<file path="src/rtl/prog_mem_arbiter.sv">
// Shares the program memory read port between the fetch unit (port 0) and a
// secondary reader (port 1), steering each response back to its owner.
module prog_mem_arbiter #(
  parameter int STARVE_LIMIT = 4,
  parameter int MEM_LATENCY  = 2
) (
  input  logic        clk_in,
  input  logic        rst_in,
  input  logic        mem_ready_in,
  input  logic        req0_in,
  input  logic        req1_in,
  input  logic [31:0] addr0_in,
  input  logic [31:0] addr1_in,
  output logic        grant0_out,
  output logic        grant1_out,
  output logic        valid0_out,
  output logic        valid1_out,
  output logic [31:0] instr_out,
  output logic [31:0] mem_addr_out,
  output logic        mem_read_request_out,
  input  logic [31:0] mem_instr_in,
  input  logic        mem_data_valid_in,
  output logic        busy_out
);

  localparam int         DEPTH = MEM_LATENCY + 1;
  localparam logic [3:0] LIMIT = 4'(STARVE_LIMIT);

  logic [3:0]       starve_cnt;
  logic             starved;
  logic             grant_any;
  logic [DEPTH-1:0] tag_valid;
  logic [DEPTH-1:0] tag_owner;

  // Handshake: a requester holds req/addr until it sees its grant high in a
  // cycle; that cycle is the transfer, and it may change or drop req next cycle.
  always_comb begin
    grant0_out = 1'b0;
    grant1_out = 1'b0;
    starved    = (starve_cnt == LIMIT);
    if (mem_ready_in && !rst_in) begin
      if (starved && req1_in)
        grant1_out = 1'b1;
      else if (req0_in)
        grant0_out = 1'b1;
      else if (req1_in)
        grant1_out = 1'b1;
    end
  end

  assign grant_any = grant0_out | grant1_out;

  always_ff @(posedge clk_in or posedge rst_in) begin
    if (rst_in) begin
      starve_cnt           <= 4'd0;
      mem_read_request_out <= 1'b0;
      mem_addr_out         <= 32'd0;
      tag_valid            <= '0;
      tag_owner            <= '0;
    end else begin
      // While memory is still loading nobody is refused, so the count holds.
      if (mem_ready_in) begin
        if (grant1_out || !req1_in)
          starve_cnt <= 4'd0;
        else if (starve_cnt < LIMIT)
          starve_cnt <= starve_cnt + 4'd1;
      end
      mem_read_request_out <= grant_any;
      if (grant0_out)
        mem_addr_out <= addr0_in;
      else if (grant1_out)
        mem_addr_out <= addr1_in;
      tag_valid <= {tag_valid[DEPTH-2:0], grant_any};
      tag_owner <= {tag_owner[DEPTH-2:0], grant1_out};
    end
  end

  // The oldest tag lines up with the memory's data_valid for that read.
  assign valid0_out = mem_data_valid_in & tag_valid[DEPTH-1] & ~tag_owner[DEPTH-1];
  assign valid1_out = mem_data_valid_in & tag_valid[DEPTH-1] &  tag_owner[DEPTH-1];
  assign instr_out  = mem_instr_in;
  assign busy_out   = |tag_valid;

endmodule
</file>
<file path="config.mk">
export PLATFORM = ihp-sg13g2
export DESIGN_NAME = prog_mem_arbiter
export DESIGN_NICKNAME = d
export VERILOG_FILES = /design/src/rtl/prog_mem_arbiter.sv
export SDC_FILE = /design/constraint.sdc
export NUM_CORES = 1
export LEC_CHECK = 0
export BUFFER_PORTS_ARGS = -buffer_cell sg13g2_buf_2
export CAP_MARGIN = 40
export CORE_ASPECT_RATIO = 0.7
export CORE_MARGIN = 24
export CORE_UTILIZATION = 42
export CTS_CLUSTER_DIAMETER = 60
export CTS_CLUSTER_SIZE = 7
export DETAILED_ROUTE_END_ITERATION = 8
export PLACE_DENSITY = 0.82
export SYNTH_ARGS = -nofsm -noshare
export SYNTH_HDL_FRONTEND = slang
export SYNTH_SLANG_ARGS = --single-unit
</file>
<file path="constraint.sdc">
create_clock -name clk_in -period 1.4 [get_ports clk_in]
set_input_delay 0.28 -clock clk_in [delete_from_list [all_inputs] [get_ports clk_in]]
set_output_delay 0.28 -clock clk_in [all_outputs]
set_load 0.1 [all_outputs]
</file>
==> results of run 1 <==
path summary, 6_finish.rpt:
kind                                                      to  slack [ns]  cells past startpoint
worst max-delay path                              grant0_out        0.11                      5
worst min-delay path                  tag_owner[1]$_DFF_PP0_        0.20                      0
worst max register to register  mem_addr_out[29]$_DFFE_PP0P_        0.20                      7
worst min register to register        tag_owner[1]$_DFF_PP0_        0.20                      0
max in group asynchronous       mem_addr_out[26]$_DFFE_PP0P_        0.62                      4
min in group asynchronous             tag_owner[0]$_DFF_PP0_        0.43                      2
through the flow:
stage          hold WS [ns]   TNS, ns  instance area, sq um  std cells
6_report              0.198         0                  4650        322
5_1_grt               0.198  -0.00580                  4650        322
4_1_cts               0.200         0                  4630        320
3_5_place_dp          0.184         0                  4470        305
3_3_place_gp          0.184         0                  4470        305
2_1_floorplan         0.184         0                  3640        218
metal layers:
metal   up-vias  GRT usage (%)  wire length, um
Metal2      785           13.9             4550
Metal5        -              0                0
Metal4        0          0.272              179
Metal3       28           10.4             4140
Metal1      935              -                -
kinds of logic (layout without fill, tap and decap cells):
kind of cell / count (synthesis) / in the layout / share of synthesized area [%]
compound gates: 71 / 71 / 19.5
buf+inv: 82 / 186 / 17.3
flops: 42 / 42 / 56.6
simple gates: 23 / 23 / 6.54
power breakdown:
| part | internal, mW | switching, mW |
|---|---|---|
| logic | 0.223 | 0.730 |
| clock network | 0.248 | 0.254 |
| registers | 1.83 | 0.0602 |
| total | 2.30 | 1.04 |
sequential cells by signal, summed over array words and instances, names as in the netlist:
signal	count
tag_owner	3
starve_cnt	4
tag_valid	3
mem_addr_out	32
cell type report:
cell class / instances / area, sq um
fill: 447 / 3310
timing repair buffer: 132 / 1260
multi-input combinational: 94 / 949
clock inverter: 6 / 32.7
sequential: 42 / 2060
clock buffer: 9 / 131
inverter: 39 / 214
cell usage in the layout (no fill, tap or decap), types with 3 or more instances in the layout:
cell,synthesis,layout
sg13g2_o21ai_1,37,37
sg13g2_buf_2,0,110
sg13g2_nor2_1,3,3
sg13g2_a22oi_1,32,32
sg13g2_nand2_1,4,4
sg13g2_dfrbpq_1,42,41
sg13g2_buf_4,1,11
sg13g2_inv_1,39,44
sg13g2_buf_1,36,17
timing repair:
action | in CTS | in global routing
gates resized for setup | 0 | 3
setup endpoints to repair | 0 | 2
setup buffers | 0 | 2
==> key figures, run 1 <==
Synth
  • Sequential share of the synthesized area: 56.6%
  • Leading post-synthesis cells by instance count: 42 x sg13g2_dfrbpq_1, 39 x sg13g2_inv_1, 37 x sg13g2_o21ai_1, 36 x sg13g2_buf_1, 32 x sg13g2_a22oi_1
  • Number of unique standard cell types used by synthesis: 24
  • Synthesized cell area: 3640 sq um
  • Cell taking the most area after synthesis: sg13g2_dfrbpq_1
  • Gate count after technology mapping: 218
  • Share of Yosys cell area claimed by the top area cell type: 56.6%
  • Top cells by area, synth: sg13g2_dfrbpq_1 57%, sg13g2_a22oi_1 9.6%, sg13g2_o21ai_1 9.2%, sg13g2_buf_1 7.2%, sg13g2_inv_1 5.8%
  • Number of synthesized register bits: 42
  • Flip-flop cell with the highest count after synthesis: sg13g2_dfrbpq_1
  • Count leader, synth: sg13g2_dfrbpq_1
  • Number of warnings reported in the yosys synthesis log: 1
  • Average cell area after synthesis: 16.7 sq um
  • Mapped Nets: 320

STA
  • Max Transition Viols Final: 0
  • Worst path setup slack after routing: 0.114 ns
  • Share of the clock period used by the worst path after layout: 91.8%
  • Hold Vio Cnt, Final: 0
  • # setup viols final: 0
  • Worst slew slack as a fraction of its limit: 90.9%
  • Worst clock skew: 0.00458 ns
  • Actual transition at the worst max-transition pin: 0.229 ns
  • Max-fanout violation count: 0
  • Achievable frequency: 778 MHz
  • Post-layout minimum cycle time: 1.29 ns

Worst hold path
  • Startpoint of the most critical hold path: tag_owner[0]$_DFF_PP0_
  • Class of the most critical hold timing path: reg -> reg

GRT
  • First-pass GRT wire length: 13.1 mm
  • Overall global routing resource usage: 6.03%
  • Initial antenna violation count: 0
  • Maximum number of pins on one net before global-route repair: 9
  • Via count of the first global-routing pass: 1954
  • Global route overflow: 0

Floorplan
  • Effective utilization at floorplan: 45.7%
  • N_taps: 0
  • Die ar.: 20000 sq um
  • Vertical die dimension: 126 um
  • Area of the core region: 7960 sq um
  • Total I/O pin count: 172
  • Placement Rows: 19
  • Horiz. Die Dim: 159 um

Routing
  • Routed Wire Length: 8.87 mm
  • Post-detailed-route wirelength per cell: 27.5 um
  • Vias per Instance: 5.43
  • Antenna-violating nets left: 0
  • Number of optimization iterations in the first detailed-route pass: 4
  • Iteration-0 DRC count of the detailed router: 68
  • DRC Markers: 0
  • Via count: 1748

Critical path
  • Critical path start-end classification: reg -> out
  • Library cell contributing the largest single delay on the critical path: sg13g2_dfrbpq_1
  • Maximum fanout count along the critical path: 8
  • Setup crit start: starve_cnt[0]$_DFFE_PP0P_
  • Setup crit start kind: flop
  • Arrival @ worst endpoint: 1.01 ns
  • Cell breakdown of the critical path: nor3_2 -> nand3_1 -> and3_2 -> buf_8 -> buf_16
  • Worst stage delay on the critical path: 0.20 ns
  • Crit. End Element: primary output
  • Critical path's top delay family: simple AND/OR/NAND/NOR gates
  • Required time of the critical path: 1.12 ns
  • Sum of buffers and inverters on the critical path: 2
  • Start of the worst register-to-register path: starve_cnt[0]$_DFFE_PP0P_

CTS
  • CTS Buffer Depth: 2
  • Clock H-tree levels: 3
  • Quantity of hold-fixing buffers added after cts: 0
  • Clk root buf: sg13g2_buf_4
  • TritonCTS clock tree: built
  • Num Clock Sinks: 42
  • Number of buffers created by CTS: 9
  • Worst-skew pair later-pin latency: 0.23 ns
  • Clk pin slew, worst setup/hold paths: 0.04 ns

Power and ir drop
  • Total power consumption of the routed design: 3.34 mW
  • Max IR drop VDD: 0.00855 V
  • Power density relative to cell area: 719 nW/um^2
  • Static leakage: 236 nW

Placement
  • Pre-CTS setup slack: 0.0849 ns
  • PortBufs: 107
  • Placer's final routability congestion estimate: 0.585
  • DPL Wire Length: 7.59 mm

Outcome
  • Run status: finished clean

Finish
  • Area growth from synthesis to final layout: 27.9%
  • ANT cells: 0
  • Utilization of the core after routing: 58.4%
  • Share of post-route cells with drive strength above 1: 41.3%
  • Total number of nets in the final design: 420

Run
  • Number of max-cap violations: 0
Power figures use the tool's default switching activity.
==> run 2: changes to the inputs <==
--- a/config.mk
+++ b/config.mk
@@ -9,11 +9,11 @@
 export CAP_MARGIN = 40
 export CORE_ASPECT_RATIO = 0.7
 export CORE_MARGIN = 24
-export CORE_UTILIZATION = 42
+export CORE_UTILIZATION = 38
 export CTS_CLUSTER_DIAMETER = 60
 export CTS_CLUSTER_SIZE = 7
 export DETAILED_ROUTE_END_ITERATION = 8
-export PLACE_DENSITY = 0.82
+export PLACE_DENSITY = 0.78
 export SYNTH_ARGS = -nofsm -noshare
 export SYNTH_HDL_FRONTEND = slang
 export SYNTH_SLANG_ARGS = --single-unit
==> constraint.sdc (replaced) <==
create_clock -name clk_in -period 1.1 [get_ports clk_in]
set_input_delay 0.22 -clock clk_in [delete_from_list [all_inputs] [get_ports clk_in]]
set_output_delay 0.22 -clock clk_in [all_outputs]
set_load 0.1 [all_outputs]
==> run 2 against run 1 <==
  * The flow now finishes with violations (negative setup slack)
  * Die area grew 6.9%
  * Clock skew is essentially flat
  * Critical path depth grew 2
  * Combinational power grew 32%
  * Core utilization shrank 5.3 points
  * Design area grew 5.8%
  * Clock power grew 30%
==> key figures, run 2 (synthesis gave the netlist of run 1 again) <==
Routing
  • Via count: 1841 (+5.3%)
  • Vias per Instance: 5.50 (+1.2%)
  • DRC Markers: 0 (unchanged)
  • Metal2 Routed Length: 4.79 mm (+5.3%)
  • Number of optimization iterations in the first detailed-route pass: 4 (unchanged)
  • Routed Wire Length: 9.24 mm (+4.2%)
  • Routed wl Metal3: 4.36 mm (+5.3%)
  • Detailed-routed wire length on Metal4: 88 um (-51%)
  • Iteration-0 DRC count of the detailed router: 104 (+53%)
  • Antenna-violating nets left: 0 (unchanged)
  • Post-detailed-route wirelength per cell: 27.6 um (+0.14%)

Floorplan
  • N_taps: 0 (unchanged)
  • Horiz. Die Dim: 165 um (+3.6%)
  • Vertical die dimension: 130 um (+3.2%)
  • Area of the core region: 9260 sq um (+16%)
  • Die ar.: 21400 sq um (+6.9%)
  • Placement Rows: 21 (+2)
  • Effective utilization at floorplan: 39.3% (-6.4 points)
  • Total I/O pin count: 172 (unchanged)

Finish
  • Register name with the most flops: mem_addr_out
  • Post-route cell area: 4920 sq um (+5.8%)
  • Largest register FFs: 32 (unchanged)
  • Top flop regs: mem_addr_out (32), starve_cnt (4)
  • Filler instances: 545 (+22%)
  • Commonest cells after routing, fill and taps aside: 113 x sg13g2_buf_2, 43 x sg13g2_inv_1, 40 x sg13g2_dfrbpq_1, 37 x sg13g2_o21ai_1, 32 x sg13g2_a22oi_1
  • Share of post-route cells with drive strength above 1: 44.2% (+2.9 points)
  • ANT cells: 0 (unchanged)
  • Area growth from synthesis to final layout: 35.3%
  • Utilization of the core after routing: 53.1% (-5.3 points)
  • Total number of nets in the final design: 433 (+3.1%)
  • Most common library cell in the layout ignoring fill and taps: sg13g2_buf_2
  • Number of standard cells in the layout, taps in and fillers out: 335 (+4.0%)

Critical path
  • Register-to-register setup slack: -0.05 ns (-0.25 ns)
  • Critical path's top delay family: simple AND/OR/NAND/NOR gates
  • Arrival @ worst endpoint: 0.97 ns (-0.04 ns)
  • Setup crit start kind: flop
  • Worst stage delay on the critical path: 0.19 ns (about the same)
  • Maximum fanout count along the critical path: 3 (-5)
  • Required time of the critical path: 0.88 ns (-0.24 ns)
  • Cell breakdown of the critical path: nor3_2 -> buf_1 -> a21oi_2 -> nor2b_2 -> nand2_2 -> inv_4 -> buf_16
  • Library cell contributing the largest single delay on the critical path: sg13g2_dfrbpq_2
  • Start of the worst register-to-register path: starve_cnt[1]$_DFFE_PP0P_
  • Crit. End Element: primary output
  • Sum of buffers and inverters on the critical path: 3 (+1)
  • Critical path start-end classification: reg -> out
  • Capturing point of the worst reg2reg path: mem_addr_out[19]$_DFFE_PP0P_
  • Number of cells on the worst reg-to-reg path: 10 (+3)

STA
  • # setup viols final: 22 (+22)
  • Worst clock skew: 0.00462 ns (+0.0000361 ns)
  • Worst path setup slack after routing: -0.0906 ns (-0.205 ns)
  • Actual transition at the worst max-transition pin: 0.226 ns (-0.00305 ns)
  • Max-fanout violation count: 0 (unchanged)
  • Worst slew slack as a fraction of its limit: 91.0% (+0.12 points)
  • Max Transition Viols Final: 0 (unchanged)
  • Hold slack: 0.156 ns (-0.0423 ns)
  • Achievable frequency: 840 MHz
  • Total negative slack for setup checks: -0.942 ns (-0.942 ns)
  • Post-layout minimum cycle time: 1.19 ns
  • Share of the clock period used by the worst path after layout: 108%
  • Hold Vio Cnt, Final: 0 (unchanged)
  • Unrepaired setup endpoints after global routing: true

Outcome
  • Failing checks: negative setup slack
  • Run status: finished, violations left

GRT
  • Via count of the first global-routing pass: 1981 (+1.4%)
  • First-pass GRT wire length: 13.3 mm (+2.0%)
  • Initial antenna violation count: 0 (unchanged)
  • Global route overflow: 0 (unchanged)
  • Overall global routing resource usage: 5.68% (-0.34 points)
  • Maximum number of pins on one net before global-route repair: 9 (unchanged)

CTS
  • Clk pin slew, worst setup/hold paths: 0.04 ns (about the same)
  • CTS Buffer Depth: 2 (unchanged)
  • Quantity of hold-fixing buffers added after cts: 0 (unchanged)
  • TritonCTS clock tree: built
  • Num Clock Sinks: 42 (unchanged)
  • Number of buffers created by CTS: 9 (unchanged)
  • Clock H-tree levels: 3 (unchanged)
  • Clk root buf: sg13g2_buf_4
  • Worst-skew pair later-pin latency: 0.23 ns (about the same)

Worst hold path
  • Destination of the worst hold path: mem_addr_out[4]$_DFFE_PP0P_
  • Class of the most critical hold timing path: in -> reg
  • Number of instances on the worst hold path: 3 (+3)
  • Startpoint of the most critical hold path: addr1_in[4]

Placement
  • PortBufs: 107 (unchanged)
  • Cell Area, Placed: 4580 sq um (+2.4%)
  • DPL Wire Length: 7.49 mm (-1.2%)
  • Count of placed standard cells including taps: 309 (+1.3%)
  • Pre-CTS setup slack: -0.0154 ns (-0.100 ns)
  • Placer's final routability congestion estimate: 0.563 (-3.8%)

Power and ir drop
  • Static leakage: 303 nW (+28%)
  • Power density relative to cell area: 877 nW/um^2 (+22%)
  • Max IR drop VDD: 0.00851 V (-0.57%)
  • Total power consumption of the routed design: 4.32 mW (+29%)

Run
  • Number of max-cap violations: 0 (unchanged)
-- run 2: cell types whose count changed in the layout (fill, tap and decap cells not counted) --
cell	before	now
sg13g2_dfrbpq_1	41	40
sg13g2_dfrbpq_2	1	2
sg13g2_nor3_2	1	2
sg13g2_inv_4	0	1
sg13g2_or3_2	0	1
sg13g2_buf_16	2	3
sg13g2_nor3_1	1	0
sg13g2_or3_1	1	0
sg13g2_inv_1	44	43
sg13g2_buf_2	110	113
sg13g2_buf_8	1	8
sg13g2_buf_1	17	19
-- run 2: final cells by class --
cell class	instances	area [sq um]	share of cell area, %
Inverter	39	220	4.46
Clock inverter	6	32.7	0.664
Clock buffer	9	131	2.66
Multi-Input combinational cell	94	958	19.5
Timing Repair Buffer	145	1520	30.8
Sequential cell	42	2060	41.9
-- run 2: worst max-delay path by stage --
stage | startpoint | end | cells past startpoint | slack, ns
final | starve_cnt[1]$_DFFE_PP0P_ | grant1_out | 7 | -0.09
after global routing | starve_cnt[3]$_DFFE_PP0P_ | grant1_out | 7 | -0.19
after CTS | starve_cnt[0]$_DFFE_PP0P_ | grant0_out | 5 | -0.09
after detailed placement | mem_ready_in | mem_addr_out[8]$_DFFE_PP0P_ | 7 | -0.02
after global placement | mem_ready_in | mem_addr_out[28]$_DFFE_PP0P_ | 7 | 0.02
after floorplan | mem_data_valid_in | valid0_out | 2 | 0.01
-- run 2: routing by layer --
| metal | vias to the layer above | global-route usage, % | part of all wire, % |
|---|---|---|---|
| Metal4 | 0 | 0 | 0.95 |
| Metal2 | 850 | 12.9 | 52 |
| Metal1 | 963 | - | - |
| Metal5 | - | 0 | 0 |
| Metal3 | 28 | 10.0 | 47 |
-- run 2: what timing repair did --
| item | CTS | global route |
|---|---|---|
| pin swaps | 6 | 9 |
| hold endpoints to repair | 0 | 0 |
| gates resized for setup | 5 | 13 |
| setup endpoints to repair | 2 | 38 |
| setup buffers | 8 | 7 |
-- run 2: worst reg2reg max path, stage by stage (launching register included) --
cell,delay (ns)
sg13g2_dfrbpq_2,0.19
sg13g2_nor3_2,0.12
sg13g2_buf_1,0.10
sg13g2_a21oi_2,0.06
sg13g2_nor2b_2,0.07
sg13g2_nand2_2,0.07
sg13g2_buf_1,0.09
sg13g2_buf_8,0.09
sg13g2_buf_16,0.08
sg13g2_buf_8,0.08
sg13g2_o21ai_1,0.08
-- run 2: where the power goes --
part	internal [mW]	switching [mW]	total [mW]
clock network	0.317	0.338	0.655
registers	2.33	0.0742	2.40
logic	0.316	0.941	1.26
==> run 3: changes to the inputs <==
--- a/config.mk
+++ b/config.mk
@@ -14,6 +14,7 @@
 export CTS_CLUSTER_SIZE = 7
 export DETAILED_ROUTE_END_ITERATION = 8
 export PLACE_DENSITY = 0.78
+export REMOVE_ABC_BUFFERS = 1
 export SYNTH_ARGS = -nofsm -noshare
 export SYNTH_HDL_FRONTEND = slang
 export SYNTH_SLANG_ARGS = --single-unit
==> run 3 against run 2 <==
  * Die area did not move
  * Register-to-register slack hardly changed
  * Sequential cell count did not move
  * Clock power about the same
  * Combinational power hardly changed
  * Largest power group unchanged
  * The flow still finishes with violations (negative setup slack)
  * Highest routed layer is now Metal5
  * Critical path type unchanged
  * Sequential share of layout area fell by 0.44 points
==> key figures, run 3 (synthesis gave the netlist of run 1 again) <==
Outcome
  • Run status: finished, violations left
  • Failing checks: negative setup slack

Floorplan
  • Placement Rows: 21 (unchanged)
  • Vertical die dimension: 130 um (unchanged)
  • Die ar.: 21400 sq um (unchanged)
  • Total I/O pin count: 172 (unchanged)
  • Area of the core region: 9260 sq um (unchanged)
  • Horiz. Die Dim: 165 um (unchanged)
  • N_taps: 0 (unchanged)
  • Effective utilization at floorplan: 39.3% (unchanged)

STA
  • Max Transition Viols Final: 0 (unchanged)
  • Hold Vio Cnt, Final: 0 (unchanged)
  • Actual transition at the worst max-transition pin: 0.223 ns (-0.00250 ns)
  • Post-layout minimum cycle time: 1.17 ns (-0.0221 ns)
  • Share of the clock period used by the worst path after layout: 106% (-2.0 points)
  • Worst clock skew: 0.00664 ns (+0.00202 ns)
  • Worst path setup slack after routing: -0.0685 ns (+0.0221 ns)
  • Unrepaired setup endpoints after global routing: true
  • Max-fanout violation count: 0 (unchanged)
  • Worst slew slack as a fraction of its limit: 91.1% (+0.10 points)
  • # setup viols final: 17 (-23%)
  • Achievable frequency: 856 MHz (+1.9%)

Power and ir drop
  • Power density relative to cell area: 868 nW/um^2 (-1.0%)
  • Static leakage: 305 nW (+0.58%)
  • Max IR drop VDD: 0.0105 V (+23%)

Finish
  • Total number of nets in the final design: 436 (+0.69%)
  • Register name with the most flops: mem_addr_out
  • ANT cells: 0 (unchanged)
  • Number of standard cells in the layout, taps in and fillers out: 338 (+0.90%)
  • Filler instances: 522 (-4.2%)
  • Share of post-route cells with drive strength above 1: 43.8% (-0.39 points)
  • Area growth from synthesis to final layout: 36.8%
  • Most common library cell in the layout ignoring fill and taps: sg13g2_buf_2
  • Commonest cells after routing, fill and taps aside: 110 x sg13g2_buf_2, 44 x sg13g2_inv_1, 39 x sg13g2_dfrbpq_1, 37 x sg13g2_o21ai_1, 32 x sg13g2_a22oi_1
  • Largest register FFs: 32 (unchanged)
  • Utilization of the core after routing: 53.7% (+0.61 points)
  • Post-route cell area: 4980 sq um (+1.1%)
  • Top flop regs: mem_addr_out (32), starve_cnt (4)

Placement
  • Cell Area, Placed: 4600 sq um (+0.44%)
  • Count of placed standard cells including taps: 309 (unchanged)
  • DPL Wire Length: 8.71 mm (+16%)
  • Placer's final routability congestion estimate: 0.548 (-2.7%)
  • PortBufs: 107 (unchanged)

CTS
  • Clk pin slew, worst setup/hold paths: 0.05 ns (about the same)
  • Number of buffers created by CTS: 9 (unchanged)
  • Quantity of hold-fixing buffers added after cts: 0 (unchanged)
  • Num Clock Sinks: 42 (unchanged)
  • TritonCTS clock tree: built
  • Worst-skew pair later-pin latency: 0.23 ns (about the same)
  • CTS Buffer Depth: 2 (unchanged)
  • Clk root buf: sg13g2_buf_4
  • Clock H-tree levels: 3 (unchanged)

GRT
  • Maximum number of pins on one net before global-route repair: 9 (unchanged)
  • First-pass GRT wire length: 14.8 mm (+11%)
  • Via count of the first global-routing pass: 2073 (+4.6%)
  • Overall global routing resource usage: 6.35% (+0.67 points)
  • Initial antenna violation count: 0 (unchanged)
  • Global route overflow: 0 (unchanged)

Critical path
  • Cell breakdown of the critical path: nor3_2 -> nand3_1 -> and3_2 -> buf_8 -> buf_16
  • Setup crit start kind: flop
  • Critical path start-end classification: reg -> out
  • Library cell contributing the largest single delay on the critical path: sg13g2_dfrbpq_2
  • Maximum fanout count along the critical path: 3 (unchanged)
  • Worst stage delay on the critical path: 0.19 ns (about the same)
  • Crit. End Element: primary output
  • Required time of the critical path: 0.88 ns (about the same)
  • Arrival @ worst endpoint: 0.95 ns (-0.02 ns)

Routing
  • Routed Wire Length: 10.6 mm (+15%)
  • Via count: 1873 (+1.7%)
  • Post-detailed-route wirelength per cell: 31.5 um (+14%)
  • Iteration-0 DRC count of the detailed router: 118 (+13%)
  • Vias per Instance: 5.54 (+0.84%)
  • DRC Markers: 0 (unchanged)
  • Number of optimization iterations in the first detailed-route pass: 6 (+2)
  • Antenna-violating nets left: 0 (unchanged)

Worst hold path
  • Class of the most critical hold timing path: in -> reg

Run
  • Number of max-cap violations: 0 (unchanged)
## run 3: cell count changes in the layout (fill, tap and decap cells not counted), sizes merged
cell,change
buf,+3
## run 3: report_power, final
part	switching, mW	total [mW]	internal, mW
registers	0.0724	2.40	2.33
clock network	0.336	0.653	0.317
logic	0.947	1.26	0.318
total	1.36	4.32	2.96
## run 3: worst max-delay path: cells and delay by family (launching register included)
| family | cells | cell delay [ns] |
|---|---|---|
| simple gates | 3 | 0.37 |
| flops | 1 | 0.19 |
| buf+inv | 2 | 0.16 |
## run 3: metrics by stage
stage	hold WS, ns	setup WS, ns	total power [mW]	setup TNS (ns)
floorplan	0.184	-0.361	3.29	-13.57
global placement	0.184	0.0332	3.64	0
detailed placement	0.186	-0.0139	3.66	-0.0250
CTS	0.153	-0.0851	4.33	-0.524
global route	0.142	-0.154	4.48	-2.54
finish	0.164	-0.0685	4.32	-0.414
## run 3: repair_timing
item | CTS | global route
setup endpoints to repair | 3 | 35
setup buffers | 11 | 7
pin swaps | 10 | 22
hold endpoints to repair | 0 | 0
resized for setup | 8 | 14
## run 3: metal layers
metal | share of wire, % | routed length (um) | track usage [%]
Metal2 | 48 | 5100 | 13.0
Metal3 | 48 | 5130 | 11.6
Metal4 | 0.79 | 84 | 0
Metal5 | 3.0 | 315 | 0.756
## run 3: final cells by class
type                            instances  area, sq um  share of cell area, %
Clock buffer                            9          131                   2.63
Timing Repair Buffer                  148         1570                   31.7
Sequential cell                        42         2060                   41.5
Inverter                               39          218                   4.38
Clock inverter                          6         32.7                  0.656
Multi-Input combinational cell         94          956                   19.2
## run 3: final timing paths
| kind | depth (start not counted) | slack, ns | to | start |
|---|---|---|---|---|
| setup / recovery | 5 | -0.07 | grant0_out | starve_cnt[1]$_DFFE_PP0P_ |
| max in group asynchronous | 3 | 0.50 | tag_valid[1]$_DFF_PP0_ | rst_in |
| setup reg to reg | 8 | -0.06 | mem_addr_out[24]$_DFFE_PP0P_ | starve_cnt[1]$_DFFE_PP0P_ |
| hold reg to reg | 0 | 0.20 | tag_owner[2]$_DFF_PP0_ | tag_owner[1]$_DFF_PP0_ |
| hold / removal | 3 | 0.16 | mem_addr_out[14]$_DFFE_PP0P_ | addr1_in[14] |
| min in group asynchronous | 3 | 0.41 | mem_addr_out[12]$_DFFE_PP0P_ | rst_in |
